$ cat config.mk
export PLATFORM = ihp-sg13g2
export DESIGN_NAME = cross_bar_mux_arbiter
export DESIGN_NICKNAME = d
export VERILOG_FILES = /design/src/rtl/cross_bar_pkg.sv /design/src/rtl/cross_bar_rr_arbiter.sv /design/src/rtl/cross_bar_mux_arbiter.sv
export SDC_FILE = /design/constraint.sdc
export NUM_CORES = 1
export LEC_CHECK = 0
export ABC_AREA = 1
export BUFFER_PORTS_ARGS = -buffer_cell sg13g2_buf_2
export CAP_MARGIN = 10
export CORE_MARGIN = 18
export CORE_UTILIZATION = 50
export CTS_BUF_LIST = sg13g2_buf_16
export DETAILED_ROUTE_END_ITERATION = 12
export GPL_TIMING_DRIVEN = 0
export MAX_ROUTING_LAYER = Metal4
export PLACE_DENSITY = 0.91
export SLEW_MARGIN = 0
export SYNTH_ARGS = -nofsm -noshare
export SYNTH_HDL_FRONTEND = slang
export SYNTH_HIERARCHICAL = 1
export SYNTH_SLANG_ARGS = --single-unit
$ cat constraint.sdc
create_clock -name aclk -period 1.7 [get_ports aclk]
set_input_delay 0.17 -clock aclk [delete_from_list [all_inputs] [get_ports aclk]]
set_output_delay 0.17 -clock aclk [all_outputs]
set_load 0.01 [all_outputs]
$ cat src/rtl/cross_bar_pkg.sv
// Types shared by the crossbar demux buffers and the output-side mux arbiter.
package cross_bar_pkg;

  typedef enum logic [0:0] {
    IDLE   = 1'b0,
    ACTIVE = 1'b1
  } state_e;

  localparam int DEF_MSEL_WIDTH = 2;
  localparam int DEF_DATA_WIDTH = 32;

endpackage : cross_bar_pkg

$ cat src/rtl/cross_bar_rr_arbiter.sv
// Combinational round-robin pick: first requester after i_rr_ptr, wrapping at CHANNEL_NO-1.
module cross_bar_rr_arbiter
  import cross_bar_pkg::*;
#(
  parameter int MSEL_WIDTH = DEF_MSEL_WIDTH,
  parameter int CHANNEL_NO = 2**MSEL_WIDTH
) (
  input  logic [CHANNEL_NO-1:0] i_req,
  input  logic [MSEL_WIDTH-1:0] i_rr_ptr,
  output logic [MSEL_WIDTH-1:0] o_winner,
  output logic                  o_any_req
);

  logic [MSEL_WIDTH-1:0] w_idx;

  // Scan farthest-first so the nearest requester after the pointer overwrites the others.
  always_comb begin
    o_winner  = '0;
    o_any_req = 1'b0;
    w_idx     = '0;
    for (int k = CHANNEL_NO; k >= 1; k--) begin
      w_idx = MSEL_WIDTH'((int'(i_rr_ptr) + k) % CHANNEL_NO);
      if (i_req[w_idx]) begin
        o_winner  = w_idx;
        o_any_req = 1'b1;
      end else begin
        o_any_req = o_any_req;
      end
    end
  end

endmodule : cross_bar_rr_arbiter

$ cat src/rtl/cross_bar_mux_arbiter.sv
// Merges CHANNEL_NO AXI-Stream inputs into one output with packet-granular
// round-robin arbitration and a one-deep output register slice.
module cross_bar_mux_arbiter
  import cross_bar_pkg::*;
#(
  parameter int MSEL_WIDTH = DEF_MSEL_WIDTH,
  parameter int CHANNEL_NO = 2**MSEL_WIDTH,
  parameter int DATA_WIDTH = DEF_DATA_WIDTH
) (
  input  logic                  aclk,
  input  logic                  areset,
  input  logic [DATA_WIDTH-1:0] s_axis_tdata [CHANNEL_NO],
  input  logic [CHANNEL_NO-1:0] s_axis_tvalid,
  input  logic [CHANNEL_NO-1:0] s_axis_tlast,
  output logic [CHANNEL_NO-1:0] s_axis_tready,
  output logic [DATA_WIDTH-1:0] m_axis_tdata,
  output logic                  m_axis_tvalid,
  output logic                  m_axis_tlast,
  input  logic                  m_axis_tready,
  output logic [MSEL_WIDTH-1:0] grant_bin,
  output logic                  busy
);

  state_e                r_state;
  state_e                w_state_nxt;
  logic [MSEL_WIDTH-1:0] r_grant_bin;
  logic [MSEL_WIDTH-1:0] r_rr_ptr;
  logic [DATA_WIDTH-1:0] r_m_tdata;
  logic                  r_m_tvalid;
  logic                  r_m_tlast;

  logic [MSEL_WIDTH-1:0] w_winner;
  logic                  w_any_req;
  logic                  w_slice_room;
  logic                  w_sel_valid;
  logic                  w_sel_last;
  logic [DATA_WIDTH-1:0] w_sel_data;
  logic                  w_load;
  logic [CHANNEL_NO-1:0] w_tready;

  cross_bar_rr_arbiter #(
    .MSEL_WIDTH(MSEL_WIDTH),
    .CHANNEL_NO(CHANNEL_NO)
  ) u_rr_arbiter (
    .i_req    (s_axis_tvalid),
    .i_rr_ptr (r_rr_ptr),
    .o_winner (w_winner),
    .o_any_req(w_any_req)
  );

  // Only the granted channel may see ready, and only while the slice can take a beat.
  always_comb begin
    w_sel_valid  = s_axis_tvalid[r_grant_bin];
    w_sel_last   = s_axis_tlast[r_grant_bin];
    w_sel_data   = s_axis_tdata[r_grant_bin];
    w_slice_room = !r_m_tvalid || m_axis_tready;
    w_tready     = '0;
    if (r_state == ACTIVE) begin
      w_tready[r_grant_bin] = w_slice_room;
    end else begin
      w_tready = '0;
    end
    w_load = (r_state == ACTIVE) && w_sel_valid && w_slice_room;
  end

  always_comb begin
    w_state_nxt = r_state;
    case (r_state)
      IDLE: begin
        if (w_any_req) begin
          w_state_nxt = ACTIVE;
        end else begin
          w_state_nxt = IDLE;
        end
      end
      ACTIVE: begin
        if (w_load && w_sel_last) begin
          w_state_nxt = IDLE;
        end else begin
          w_state_nxt = ACTIVE;
        end
      end
      default: w_state_nxt = IDLE;
    endcase
  end

  always_ff @(posedge aclk or posedge areset) begin
    if (areset) begin
      r_state <= IDLE;
    end else begin
      r_state <= w_state_nxt;
    end
  end

  // Pointer resets to the last channel so channel 0 is first in line after reset.
  always_ff @(posedge aclk or posedge areset) begin
    if (areset) begin
      r_grant_bin <= '0;
      r_rr_ptr    <= MSEL_WIDTH'(CHANNEL_NO - 1);
    end else if ((r_state == IDLE) && w_any_req) begin
      r_grant_bin <= w_winner;
      r_rr_ptr    <= w_winner;
    end
  end

  always_ff @(posedge aclk or posedge areset) begin
    if (areset) begin
      r_m_tdata  <= '0;
      r_m_tlast  <= 1'b0;
      r_m_tvalid <= 1'b0;
    end else if (w_load) begin
      r_m_tdata  <= w_sel_data;
      r_m_tlast  <= w_sel_last;
      r_m_tvalid <= 1'b1;
    end else if (m_axis_tready) begin
      r_m_tvalid <= 1'b0;
    end
  end

  assign s_axis_tready = w_tready;
  assign m_axis_tdata  = r_m_tdata;
  assign m_axis_tvalid = r_m_tvalid;
  assign m_axis_tlast  = r_m_tlast;
  assign grant_bin     = r_grant_bin;
  assign busy          = (r_state == ACTIVE);

endmodule : cross_bar_mux_arbiter

-- Yosys cells after proc, flatten, opt, wreduce, memory -nomap -nowiden
Index checks and enable logic that the tools add are counted.
- logic and storage cells: 59
- output and inout bits: 41
- input port bits: 139
- register bits: 39
- reduce and logical (&&, ||, !) cells: 8
- order comparisons: 7
- $add $sub $neg: 4
- mux-type cells: 31
- bitwise operators: 3
- operators with widths (operator ; number):
    $bmux W32 S2 ; 1
    $mux W32 ; 2
    $lt A2 B3 Y1 const B ; 5
    $mux W1 ; 15
    $bmux W1 S2 ; 6
    $mux W2 ; 4
    $logic_and A1 B1 Y1 ; 5
    $add A2 B1 Y2 const B ; 2
    $add A2 B2 Y2 const B ; 2
    $and A4 B4 Y4 ; 1
    $mux W4 ; 1
    $ge A3 B3 Y1 const B ; 1
    $not A2 Y3 ; 1
    $demux W1 S2 ; 1
    $ge A2 B1 Y1 const B ; 1
    $pmux W1 S2 ; 1
    $reduce_bool A2 Y1 ; 1
    $logic_not A1 Y1 ; 1
    $logic_or A1 B1 Y1 ; 1
    $not A1 Y1 ; 1

-- Logic depth before layout (Yosys ltp)
Gate-level depths: netlist (run 1).
- word-level depth: 9
- gate-level depth with buffers: 14
- gate-level depth less buffers: 13

-- Modules after synthesis
The synthesis (run 1) kept the hierarchy.
- by module, submodules not included (module ; times used ; sequential area each (um^2) ; cells each ; area each (um^2)):
    cross_bar_mux_arbiter ; 1 ; 1910.6 ; 363 ; 4468.9
    cross_bar_rr_arbiter ; 1 ; 0.0 ; 40 ; 408.2

-- Least setup slack after synthesis (run 1)
No wires, ideal clock.
- kind: register to register
- start: reg r_rr_ptr[0]
- end: reg r_rr_ptr[1]
- stages on the path, launching flop included: 13
- data required time: 1574 ps
- buffers on the path: 1
- setup slack: 703 ps
- arrival time: 871 ps
- clock period less this slack: 997 ps
- cells stage by stage: dfrbpq_1 -> inv_1 -> buf_16 -> inv_8 -> nand2_2 -> nand2_2 -> nand2_1 -> nand2b_1 -> nand2_1 -> inv_1 -> nand2_1 -> inv_1 -> a21oi_1
- word-level cells in the longest chain between the ends: 8
- elaborated cells between the ends (all ways): 21
- classes of those cells: add/sub: 4; mux: 16; reduce/logical: 1
- ends and longest elaborated chain (what ; line ; text):
    start, declared ; cross_bar_mux_arbiter.sv:27 ; logic [MSEL_WIDTH-1:0] r_rr_ptr;
    start signal, assigned ; cross_bar_mux_arbiter.sv:99 ; r_rr_ptr <= MSEL_WIDTH'(CHANNEL_NO - 1);
    start signal, assigned ; cross_bar_mux_arbiter.sv:102 ; r_rr_ptr <= w_winner;
    $add A2 B1 Y2 ; cross_bar_rr_arbiter.sv:22 ; w_idx = MSEL_WIDTH'((int'(i_rr_ptr) + k) % CHANNEL_NO);
    $bmux W1 S2 ; cross_bar_rr_arbiter.sv:23 ; if (i_req[w_idx]) begin
    $mux W1 (implied by the code) ; cross_bar_rr_arbiter.sv:23 ;
    $mux W1 (3 in a row) ; cross_bar_rr_arbiter.sv:23 ;
    $mux W1 (*) ; cross_bar_rr_arbiter.sv:23 ;
    via w_any_req ; cross_bar_mux_arbiter.sv:33 ; logic w_any_req;
    $logic_and A1 B1 Y1 (*) ; cross_bar_mux_arbiter.sv:100 ; end else if ((r_state == IDLE) && w_any_req) begin
Mark *: on every way through the listed nets, which the timed path passes. The rest lies on a longest branch. The select of a mux whose other input is x is not followed.
A chain may end at the register's enable or synchronous reset.

-- Final worst setup path (run 1)
- start: reg r_grant_bin[1] (netlist: grant_bin[1])
- end: reg r_m_tdata[24] (netlist: m_axis_tdata[24])
- word-level cells in the longest chain between the ends: 4
- elaborated cells between the ends (all ways): 8
- classes of those cells: mux: 5; bitwise: 1; reduce/logical: 2
- ends and longest elaborated chain (what ; line ; text):
    start, declared ; cross_bar_mux_arbiter.sv:26 ; logic [MSEL_WIDTH-1:0] r_grant_bin;
    start signal, assigned ; cross_bar_mux_arbiter.sv:101 ; r_grant_bin <= w_winner;
    $not A2 Y3 (implied by the code) / $bmux W1 S2 (equally long branches) ; cross_bar_mux_arbiter.sv:55, cross_bar_mux_arbiter.sv:53 ;
    $bmux W32 S2 / $mux W1 (equally long branches) ; cross_bar_mux_arbiter.sv:55, cross_bar_mux_arbiter.sv:53 ;
    $mux W32 (implied by the code) / $logic_and A1 B1 Y1 (equally long branches) (2 in a row) ; cross_bar_mux_arbiter.sv:55, cross_bar_mux_arbiter.sv:63 ;
    end signal, assigned ; cross_bar_mux_arbiter.sv:112 ; r_m_tdata <= w_sel_data;
    end, declared ; cross_bar_mux_arbiter.sv:28 ; logic [DATA_WIDTH-1:0] r_m_tdata;
Parallel ways exist; a longest one is shown, timed or not. The select of a mux whose other input is x is not followed.

==> out/metrics.cfg, run 1 <==
[detailed_routing]
vias_per_cell = 5.61
wirelength_mm = 16.4
wl_metal3_mm = 6.42
drtIter0Drc = 355
wl_metal2_mm = 8.65
metal4_wirelength_mm = 1.31
antenna_left = 0
routedWlPerCell_um = 26.6
firstDrtPassIters = 4
drc = 0
vias = 3463

[synthesis]
syn_nets = 542
avgSynthCellArea_um2 = 12.1
synth-seq-cells = 39
synth_area_leaders = dfrbpq_1 (39%), nand2_1 (27%), nand4_1 (7.1%), o21ai_1 (6.7%), inv_1 (5.6%)
yosysTopAreaCell = dfrbpq_1
ys.flop_type = dfrbpq_1
synth_area_um2 = 4880
synthCells = 403
synth_top_area_frac = 0.392
ys_seq_area_frac = 0.392
yosys_warnings = 4
synth_cell_types = 20

[power_and_ir_drop]
seqPwrFrac = 0.354
combinationalPowerShare = 0.458
peakVddDrop_mv = 18.1
p_per_area_nw_per_um2 = 800
p_switching_w = 0.00196
clkPwrFrac = 0.188
p_int_w = 0.00372
swShare = 0.345
leakagePower_nw = 192

[timing]
drv_slew = 0
min_period_over_period = 0.897
setup_viol = 0
worst_pin_slew_ns = 0.252
fmax_mhz = 656
rsz0062_at_grt = no
finalSetupTns_ns = 0
period_needed_ns = 1.52
slew_headroom = 0.900
finalHoldViolCount = 0
finalClockSkew_ns = 0.00298
drv_fanout = 0

[clock_network]
htree_levels = 3
cts_tree = built
cts_made_buffers = 9
cts-root-buf = buf_16
cts.sinks = 39
path_clk_slew_ns = 0.02
clockBufferDepth = 2
clock_latency_ns = 0.16
postCtsSetupBuffers = 0

[floorplanning]
design.core.area_um2 = 9300
die_w_um = 135
dieArea_um2 = 18200
ios = 180
row_count = 25
die_h_um = 135
tap-cell-count = 0
initial_core_util = 0.524

[global_route]
grt_usage = 0.168
grt_pass1_wl_mm = 23.9
antenna_found_initial = 0
grt_pass1_vias = 3348
grt_max_degree = 9
overflow = 0

[setup_path]
rr_startpoint = grant_bin[1]
path_max_fanout = 8
worstPathArrival_ns = 1.55
critPathLaunch = grant_bin[1]
cp_slowest_cell = dfrbpq_1
path_cells = nor2_2, nand2_1, nand2_1, nor2_1, nor2b_1, buf_2, buf_8, buf_2, buf_8, buf_1, o21ai_1
worst-setup-path-type = reg2reg
critPathCaptureType = flip-flop
max_stage_delay_ns = 0.24
critPathLaunchType = flip-flop
critPathRequiredTime_ns = 1.73

[finish]
layout-drive-gt1-share = 0.350
fillCellCount = 437
layout.nets = 757
synthToLayoutAreaGrowth_pct = 45.5
n_antenna_cell = 0
final_cell_count_no_fill = 617
final_util = 0.763

[hold_path]
hold_start = m_axis_tready
worst_hold_path_type = in2reg

[placement]
dp.cells = 607
gp_congestion = 0.707
dpl.hpwl_mm = 14.0
portBuffers = 179

[status]
status = completed

[run]
maxCapViolCount = 0

## power groups by stage
stage	combinational [W]	clock [W]	sequential (W)
floorplan	0.00148	0	0.00208
global placement	0.00237	0	0.00201
detailed placement	0.00256	0	0.00202
CTS	0.00259	0.00107	0.00201
global route	0.00288	0.00110	0.00204
finish	0.00260	0.00107	0.00201
## what timing repair did
| item | in CTS | in global routing |
|---|---|---|
| hold buffers | 0 | 0 |
| endpoints found under the setup margin | 0 | 24 |
| gates resized for setup | 0 | 1 |
## worst paths after layout
check	endpoint	slack (ns)	cells after the start
setup / recovery	m_axis_tdata[24]	0.18	11
hold / removal	m_axis_tvalid	0.24	3
setup reg to reg	m_axis_tdata[24]	0.18	11
hold reg to reg	m_axis_tdata[8]	0.30	2
max in group asynchronous	m_axis_tdata[17]	0.77	5
min in group asynchronous	m_axis_tdata[23]	0.35	3
## layout make-up
type	count	area (um^2)	share of cell area
Timing Repair Buffer	204	1810	0.255
Multi-Input combinational cell	292	2410	0.340
Clock buffer	9	408	0.0575
Inverter	51	290	0.0409
Sequential cell	39	1910	0.269
Clock inverter	1	5.44	0.000767
Buffer	21	263	0.0371
## through the flow
stage / area [um^2] / total power (W) / setup WS, ns / hold WS (ns)
after floorplan: 4880 / 0.00356 / 0.643 / 0.301
after global placement: 6500 / 0.00438 / 0.320 / 0.287
after detailed placement: 6680 / 0.00458 / 0.109 / 0.288
after CTS: 7100 / 0.00568 / 0.0933 / 0.237
after global routing: 7100 / 0.00603 / 0.0550 / 0.243
final: 7100 / 0.00568 / 0.176 / 0.244
## cell usage in the layout, fill, tap and decap left out
| cell type | n |
|---|---|
| buf_2 | 184 |
| nand2_1 | 181 |
| inv_1 | 51 |
| dfrbpq_1 | 39 |
| buf_1 | 36 |
| o21ai_1 | 36 |
| nand4_1 | 32 |
| buf_16 | 10 |
| nand2_2 | 10 |
| nor2_2 | 7 |
| nor2_1 | 6 |
| a21oi_1 | 6 |
| nor2b_1 | 5 |
| nand3_1 | 4 |
| buf_8 | 4 |
| nand2b_1 | 2 |
| a21o_1 | 1 |
| xnor2_1 | 1 |
| inv_8 | 1 |
| xor2_1 | 1 |
## critical path, delay by kind of cell, from the launching register on
family | cells | cell delay, ns
buf+inv | 5 | 0.62
flops | 1 | 0.24
compound gates | 1 | 0.12
simple gates | 5 | 0.40
## Yosys cell counts (all sizes together) (2+ instances only)
library cell,count
dfrbpq,39
nand2,191
nand2b,2
nor2b,5
a21oi,6
o21ai,36
nand4,32
buf,21
inv,51
nand3,4
nor2,13
## flip-flops by register name, indices dropped and copies added (netlist names)
name and flops:
m_axis_tdata 32, grant_bin 2, r_rr_ptr 2, busy 1, m_axis_tlast 1, m_axis_tvalid 1
## cells by family (layout without fill, tap and decap cells)
logic type	Yosys count	after routing	synth area share
simple gates	247	247	0.408
buf+inv	72	286	0.113
compound gates	43	43	0.0807
flops	39	39	0.392
xor+xnor	2	2	0.00595
## per-layer routing
metal   GRT usage  vias up  share of wire
Metal5          -        -              0
Metal4     0.0117        0          0.080
Metal3      0.165      178           0.39
Metal2      0.328     1559           0.53
Metal1          -     1726              -
Power figures use the tool's default switching activity.
==> run 2: changes to the inputs <==
Settings changed: CORE_UTILIZATION 50 to 42, PLACE_DENSITY 0.91 to 0.82.
Clock period 1.7 ns to 1.3 ns, I/O delays scaled along.
==> run 2 against run 1 <==
Effect of this change: critical endpoint is now m_axis_tdata[7]; critical path depth unchanged; clock skew increased by 0.0013 ns; sequential power increased by 32%; worst setup slack got worse by 0.051 ns; sequential share of layout area decreased by 0.44 points; first-iteration DRC count decreased by 43%; clock power increased by 31%.
==> out/metrics.cfg, run 2 (synthesized netlist as in run 1, its figures left out) <==
[timing]
finalHoldViolCount = 0  ; unchanged
slew_headroom = 0.906  ; was 0.900
finalClockSkew_ns = 0.00426  ; was 0.00298 ns
min_period_over_period = 0.904  ; was 0.897
setup_ws_ns = 0.124  ; was 0.176 ns
drv_fanout = 0  ; unchanged
drv_slew = 0  ; unchanged
fmax_mhz = 851  ; was 656 MHz
setup_viol = 0  ; unchanged
rsz0062_at_grt = no  ; unchanged
period_needed_ns = 1.18  ; was 1.52 ns
worst_pin_slew_ns = 0.235  ; was 0.252 ns

[run]
maxCapViolCount = 0  ; unchanged

[placement]
pre_cts_ws_ns = -0.353  ; was 0.109 ns
dpl_cell_area_um2 = 6690  ; was 6680 um^2
portBuffers = 179  ; unchanged
dp.cells = 608  ; was 607
dpl.hpwl_mm = 13.7  ; was 14.0 mm
gp_congestion = 0.762  ; was 0.707

[floorplanning]
design.core.area_um2 = 11400  ; was 9300 um^2
die_w_um = 144  ; was 135 um
die_h_um = 144  ; was 135 um
tap-cell-count = 0  ; unchanged
initial_core_util = 0.429  ; was 0.524
ios = 180  ; unchanged
dieArea_um2 = 20700  ; was 18,200 um^2
row_count = 28  ; was 25

[setup_path]
path_cells = inv_2, nand3_1, nand2_1, nor2_1, nor2b_1, buf_2, buf_8, buf_8, buf_8, buf_4, o21ai_1  ; was nor2_2, nand2_1, nand2_1, nor2_1, nor2b_1, buf_2, buf_8, buf_2, buf_8, buf_1, o21ai_1
rr_startpoint = grant_bin[1]  ; unchanged
critPathLaunchType = flip-flop  ; unchanged
reg2reg_depth = 11  ; unchanged
critPathCaptureType = flip-flop  ; unchanged
cp_slowest_cell = dfrbpq_2  ; was dfrbpq_1
worst-setup-path-type = reg2reg  ; unchanged
critPathRequiredTime_ns = 1.32  ; was 1.73 ns
path_max_fanout = 8  ; unchanged
worstPathArrival_ns = 1.20  ; was 1.55 ns
cpLargestDelayFamily = buffers and inverters  ; unchanged
max_stage_delay_ns = 0.23  ; was 0.24 ns
crit_path_frequent_cell = buf_8
rrSetupSlack_ns = 0.12  ; was 0.18 ns
cp.buffers_inverters = 6  ; was 5
reg2reg_to = m_axis_tdata[7]  ; was m_axis_tdata[24]

[detailed_routing]
vias_per_cell = 5.35  ; was 5.61
antenna_left = 0  ; unchanged
routedWlPerCell_um = 25.8  ; was 26.6 um
firstDrtPassIters = 5  ; was 4
vias = 3331  ; was 3,463
wirelength_mm = 16.1  ; was 16.4 mm
drc = 0  ; unchanged
drtIter0Drc = 204  ; was 355

[global_route]
antenna_found_initial = 0  ; unchanged
grt_max_degree = 9  ; unchanged
grt_pass1_wl_mm = 23.6  ; was 23.9 mm
overflow = 0  ; unchanged
grt_pass1_vias = 3447  ; was 3,348
grt_usage = 0.144  ; was 0.168

[clock_network]
cts_tree = built  ; unchanged
htree_levels = 3  ; unchanged
cts_made_buffers = 9  ; unchanged
holdBufCountCts = 0  ; unchanged
cts.sinks = 39  ; unchanged
clock_latency_ns = 0.16  ; about the same
cts-root-buf = buf_16  ; unchanged
path_clk_slew_ns = 0.02  ; about the same
clockBufferDepth = 2  ; unchanged

[finish]
most-common-layout-cells = buf_2 (191), nand2_1 (180), inv_1 (48)  ; was buf_2 (184), nand2_1 (181), inv_1 (51)
largest_reg_flops = 32  ; unchanged
synthToLayoutAreaGrowth_pct = 48.3  ; was 45.5%
final_cell_count_no_fill = 623  ; was 617
fillCellCount = 644  ; was 437
seqCellArea_um2 = 1910  ; about the same
final_common_cell = buf_2  ; unchanged
n_antenna_cell = 0  ; unchanged
design_area_um2 = 7230  ; was 7100 um^2
layout-drive-gt1-share = 0.380  ; was 0.350
layout.nets = 763  ; was 757
multi_input_area_um2 = 2420  ; was 2410 um^2

[hold_path]
min_to = m_axis_tvalid  ; unchanged
hold_start = m_axis_tready  ; unchanged
min_delay_path_depth = 3  ; unchanged
worst_hold_path_type = in2reg  ; unchanged

[power_and_ir_drop]
peakVddDrop_mv = 17.4  ; was 18.1 mV
total_power_w = 0.00760  ; was 0.00568 W
leakagePower_nw = 308  ; was 192 nW
p_per_area_nw_per_um2 = 1050  ; was 800 nW/um^2

[status]
status = completed  ; unchanged

## run 2: changes by cell type in the layout (fill, tap and decap cells not counted), sizes merged
cell and delta:
buf +6
## run 2: routing by layer
| metal | vias to the layer above | wire, um | global-route usage |
|---|---|---|---|
| Metal2 | 1513 | 7870 | 0.243 |
| Metal1 | 1733 | - | - |
| Metal3 | 85 | 7750 | 0.176 |
| Metal5 | - | 0 | - |
| Metal4 | 0 | 470 | 0.00409 |
## run 2: power breakdown
| part | switching [W] | internal (W) |
|---|---|---|
| registers | 0.000196 | 0.00245 |
| logic | 0.00200 | 0.00156 |
| clock network | 0.000390 | 0.00101 |
| total | 0.00259 | 0.00501 |
## run 2: how the worst max path moves through the flow
stage                       from                to  slack (ns)  cells past startpoint
floorplan                 areset              busy        0.28                      1
global placement          areset  m_axis_tdata[24]       -0.07                      2
detailed placement  grant_bin[1]  m_axis_tdata[11]       -0.35                     11
CTS                 grant_bin[1]  s_axis_tready[0]       0.004                      6
global route        grant_bin[1]  s_axis_tready[0]       0.008                      6
finish              grant_bin[1]   m_axis_tdata[7]        0.12                     11
## run 2: through the flow
stage / utilization / hold WS [ns] / setup TNS (ns)
after floorplan: - / 0.287 / 0
after global placement: 0.571 / 0.286 / -2.18
after detailed placement: 0.588 / 0.289 / -9.01
after CTS: 0.628 / 0.181 / 0
after global routing: 0.635 / 0.191 / 0
final: 0.635 / 0.196 / 0
## run 2: cell type report
cell class,count,share of cell area
clock inverter,1,0.000753
sequential,39,0.265
inverter,51,0.0409
timing repair buffer,210,0.266
multi-input combinational,292,0.335
clock buffer,9,0.0565
buffer,21,0.0366
## run 2: worst register-to-register path, stage by stage, from the launching register on
cell and delay (ns):
dfrbpq_2 0.23, inv_2 0.06, nand3_1 0.04, nand2_1 0.05, nor2_1 0.06, nor2b_1 0.04, buf_2 0.10, buf_8 0.09
buf_8 0.09, buf_8 0.08, buf_4 0.09, o21ai_1 0.10
## run 2: what timing repair did
item,CTS,global route
pin swaps,2,1
setup buffers,3,2
setup endpoints to repair,36,34
gates resized for setup,10,19
endpoints found under the hold margin,0,0
==> run 3: changes to the inputs <==
Settings changed: CORE_ASPECT_RATIO from default to 1.4.
==> run 3 against run 2 <==
Effect of this change: final cell count rose by 0.32%; total power barely moved; critical endpoint is now m_axis_tdata[9]; sequential share of layout area barely moved; highest routed layer unchanged; sequential cell count did not move; worst setup slack got worse by 0.047 ns.
==> out/metrics.cfg, run 3 (synthesized netlist as in run 1, its figures left out) <==
[status]
status = completed  ; unchanged

[finish]
most-common-layout-cells = buf_2 (191), nand2_1 (181), inv_1 (50)  ; was buf_2 (191), nand2_1 (180), inv_1 (48)
layout-drive-gt1-share = 0.371  ; was 0.380
final_cell_count_no_fill = 625  ; was 623
layout.nets = 765  ; was 763
n_antenna_cell = 0  ; unchanged
final_common_cell = buf_2  ; unchanged
synthToLayoutAreaGrowth_pct = 48.0  ; was 48.3%
fillCellCount = 626  ; was 644
design_area_um2 = 7220  ; was 7230 um^2
largest_reg_flops = 32  ; unchanged

[setup_path]
critPathLaunchType = flip-flop  ; unchanged
critPathRequiredTime_ns = 1.33  ; was 1.32 ns
worst-setup-path-type = reg2reg  ; unchanged
critPathCaptureType = flip-flop  ; unchanged
worstPathArrival_ns = 1.26  ; was 1.20 ns
critPathLaunch = grant_bin[1]  ; unchanged
rr_startpoint = grant_bin[1]  ; unchanged
path_max_fanout = 8  ; unchanged

[global_route]
use_metal4 = 0.00527  ; was 0.00409
overflow = 0  ; unchanged
grt_max_degree = 9  ; unchanged
grt_pass1_vias = 3393  ; was 3,447
grt_pass1_wl_mm = 24.2  ; was 23.6 mm
top_usage_layer = Metal2  ; unchanged
antenna_found_initial = 0  ; unchanged
grtUsagemetal2 = 0.301  ; was 0.243
metal3_usage = 0.146  ; was 0.176
grt_usage = 0.150  ; was 0.144

[floorplanning]
die_w_um = 127  ; was 144 um
dieArea_um2 = 20800  ; was 20,700 um^2
tap-cell-count = 0  ; unchanged
design.core.area_um2 = 11300  ; was 11,400 um^2
ios = 180  ; unchanged
die_h_um = 164  ; was 144 um
initial_core_util = 0.431  ; was 0.429
row_count = 33  ; was 28

[power_and_ir_drop]
total_power_w = 0.00760  ; about the same
p_per_area_nw_per_um2 = 1050  ; about the same
leakagePower_nw = 306  ; was 308 nW
combinationalPowerShare = 0.469  ; was 0.468
p_int_w = 0.00500  ; was 0.00501 W
swShare = 0.342  ; was 0.340
seqPwrFrac = 0.348  ; about the same
p_switching_w = 0.00260  ; was 0.00259 W
clkPwrFrac = 0.183  ; was 0.184
peakVddDrop_mv = 16.1  ; was 17.4 mV

[detailed_routing]
drc = 0  ; unchanged
antenna_left = 0  ; unchanged
routedWlPerCell_um = 26.8  ; was 25.8 um
wirelength_mm = 16.8  ; was 16.1 mm
drtIter0Drc = 201  ; was 204
vias = 3447  ; was 3,331
vias_per_cell = 5.52  ; was 5.35
firstDrtPassIters = 4  ; was 5

[clock_network]
clock_latency_ns = 0.16  ; about the same
cts.sinks = 39  ; unchanged
cts_tree = built  ; unchanged
cts-root-buf = buf_16  ; unchanged
holdBufCountCts = 0  ; unchanged
path_clk_slew_ns = 0.02  ; about the same
cts_made_buffers = 9  ; unchanged
clockBufferDepth = 2  ; unchanged
htree_levels = 3  ; unchanged

[timing]
setup_viol = 0  ; unchanged
fmax_mhz = 818  ; was 851 MHz
finalClockSkew_ns = 0.00474  ; was 0.00426 ns
rsz0062_at_grt = yes  ; was no
finalHoldViolCount = 0  ; unchanged
slew_headroom = 0.907  ; was 0.906
finalSetupTns_ns = 0  ; unchanged
drv_fanout = 0  ; unchanged
setup_ws_ns = 0.0774  ; was 0.124 ns
min_period_over_period = 0.940  ; was 0.904
worst_pin_slew_ns = 0.232  ; was 0.235 ns
period_needed_ns = 1.22  ; was 1.18 ns
drv_slew = 0  ; unchanged

[hold_path]
worst_hold_path_type = in2reg  ; unchanged
hold_start = m_axis_tready  ; unchanged

[placement]
dpl_cell_area_um2 = 6680  ; was 6690 um^2
portBuffers = 179  ; unchanged
gp_congestion = 0.744  ; was 0.762
dp.cells = 607  ; was 608
dpl.hpwl_mm = 14.3  ; was 13.7 mm
pre_cts_ws_ns = -0.322  ; was -0.353 ns

[run]
maxCapViolCount = 0  ; unchanged

run 3: cell count changes in the layout (fill, tap and decap cells not counted):
cell | previous run | this run
buf_1 | 28 | 31
inv_1 | 48 | 50
inv_2 | 3 | 1
buf_8 | 5 | 4
nand2_1 | 180 | 181
nand2_2 | 11 | 10
nor2_1 | 5 | 6
nor2_2 | 8 | 7
run 3: metal layers:
layer | routed length [um] | up-vias
Metal5 | 0 | -
Metal1 | - | 1741
Metal4 | 1140 | 0
Metal2 | 9030 | 1568
Metal3 | 6590 | 138
run 3: area by class of cell:
class                   instances  area [um^2]  share of cell area
inverters                      51          292              0.0405
flip-flops and latches         39         1910               0.265
repair buffers                212         1920               0.266
clock inverters                 1         5.44            0.000754
multi-input cells             292         2410               0.334
plain buffers                  21          263              0.0365
clock buffers                   9          408              0.0566
run 3: power groups by stage:
stage | logic (W) | registers (W) | clock network, W
floorplan | 0.00193 | 0.00272 | 0
finish | 0.00356 | 0.00265 | 0.00139
global placement | 0.00311 | 0.00263 | 0
detailed placement | 0.00340 | 0.00265 | 0
CTS | 0.00346 | 0.00265 | 0.00140
global route | 0.00393 | 0.00269 | 0.00145
run 3: per-stage QoR:
| step | util | hold WS, ns |
|---|---|---|
| 2_1_floorplan | - | 0.287 |
| 3_3_place_gp | 0.574 | 0.287 |
| 3_5_place_dp | 0.591 | 0.289 |
| 4_1_cts | 0.630 | 0.197 |
| 5_1_grt | 0.638 | 0.211 |
| 6_report | 0.638 | 0.210 |
run 3: path summary, 6_finish.rpt:
path	end	slack [ns]	depth (start not counted)
max	m_axis_tdata[9]	0.08	11
min	m_axis_tvalid	0.21	3
max reg2reg	m_axis_tdata[9]	0.08	11
min reg2reg	m_axis_tdata[21]	0.29	2
max in group asynchronous	m_axis_tvalid	0.55	4
min in group asynchronous	m_axis_tdata[17]	0.40	3
run 3: worst max-delay path: stages (launching register included):
cell and delay, ns:
dfrbpq_2 0.21, inv_1 0.08, nand3_1 0.08, nand2_1 0.04, nor2_1 0.04, nor2b_1 0.06, buf_2 0.11, buf_8 0.08
buf_4 0.12, buf_8 0.09, buf_4 0.11, o21ai_1 0.08
run 3: what timing repair did:
action / in CTS / in global routing
gates resized for setup: 9 / 13
endpoints found under the setup margin: 34 / 32
setup buffers: 2 / 6
pin swaps: 1 / 3
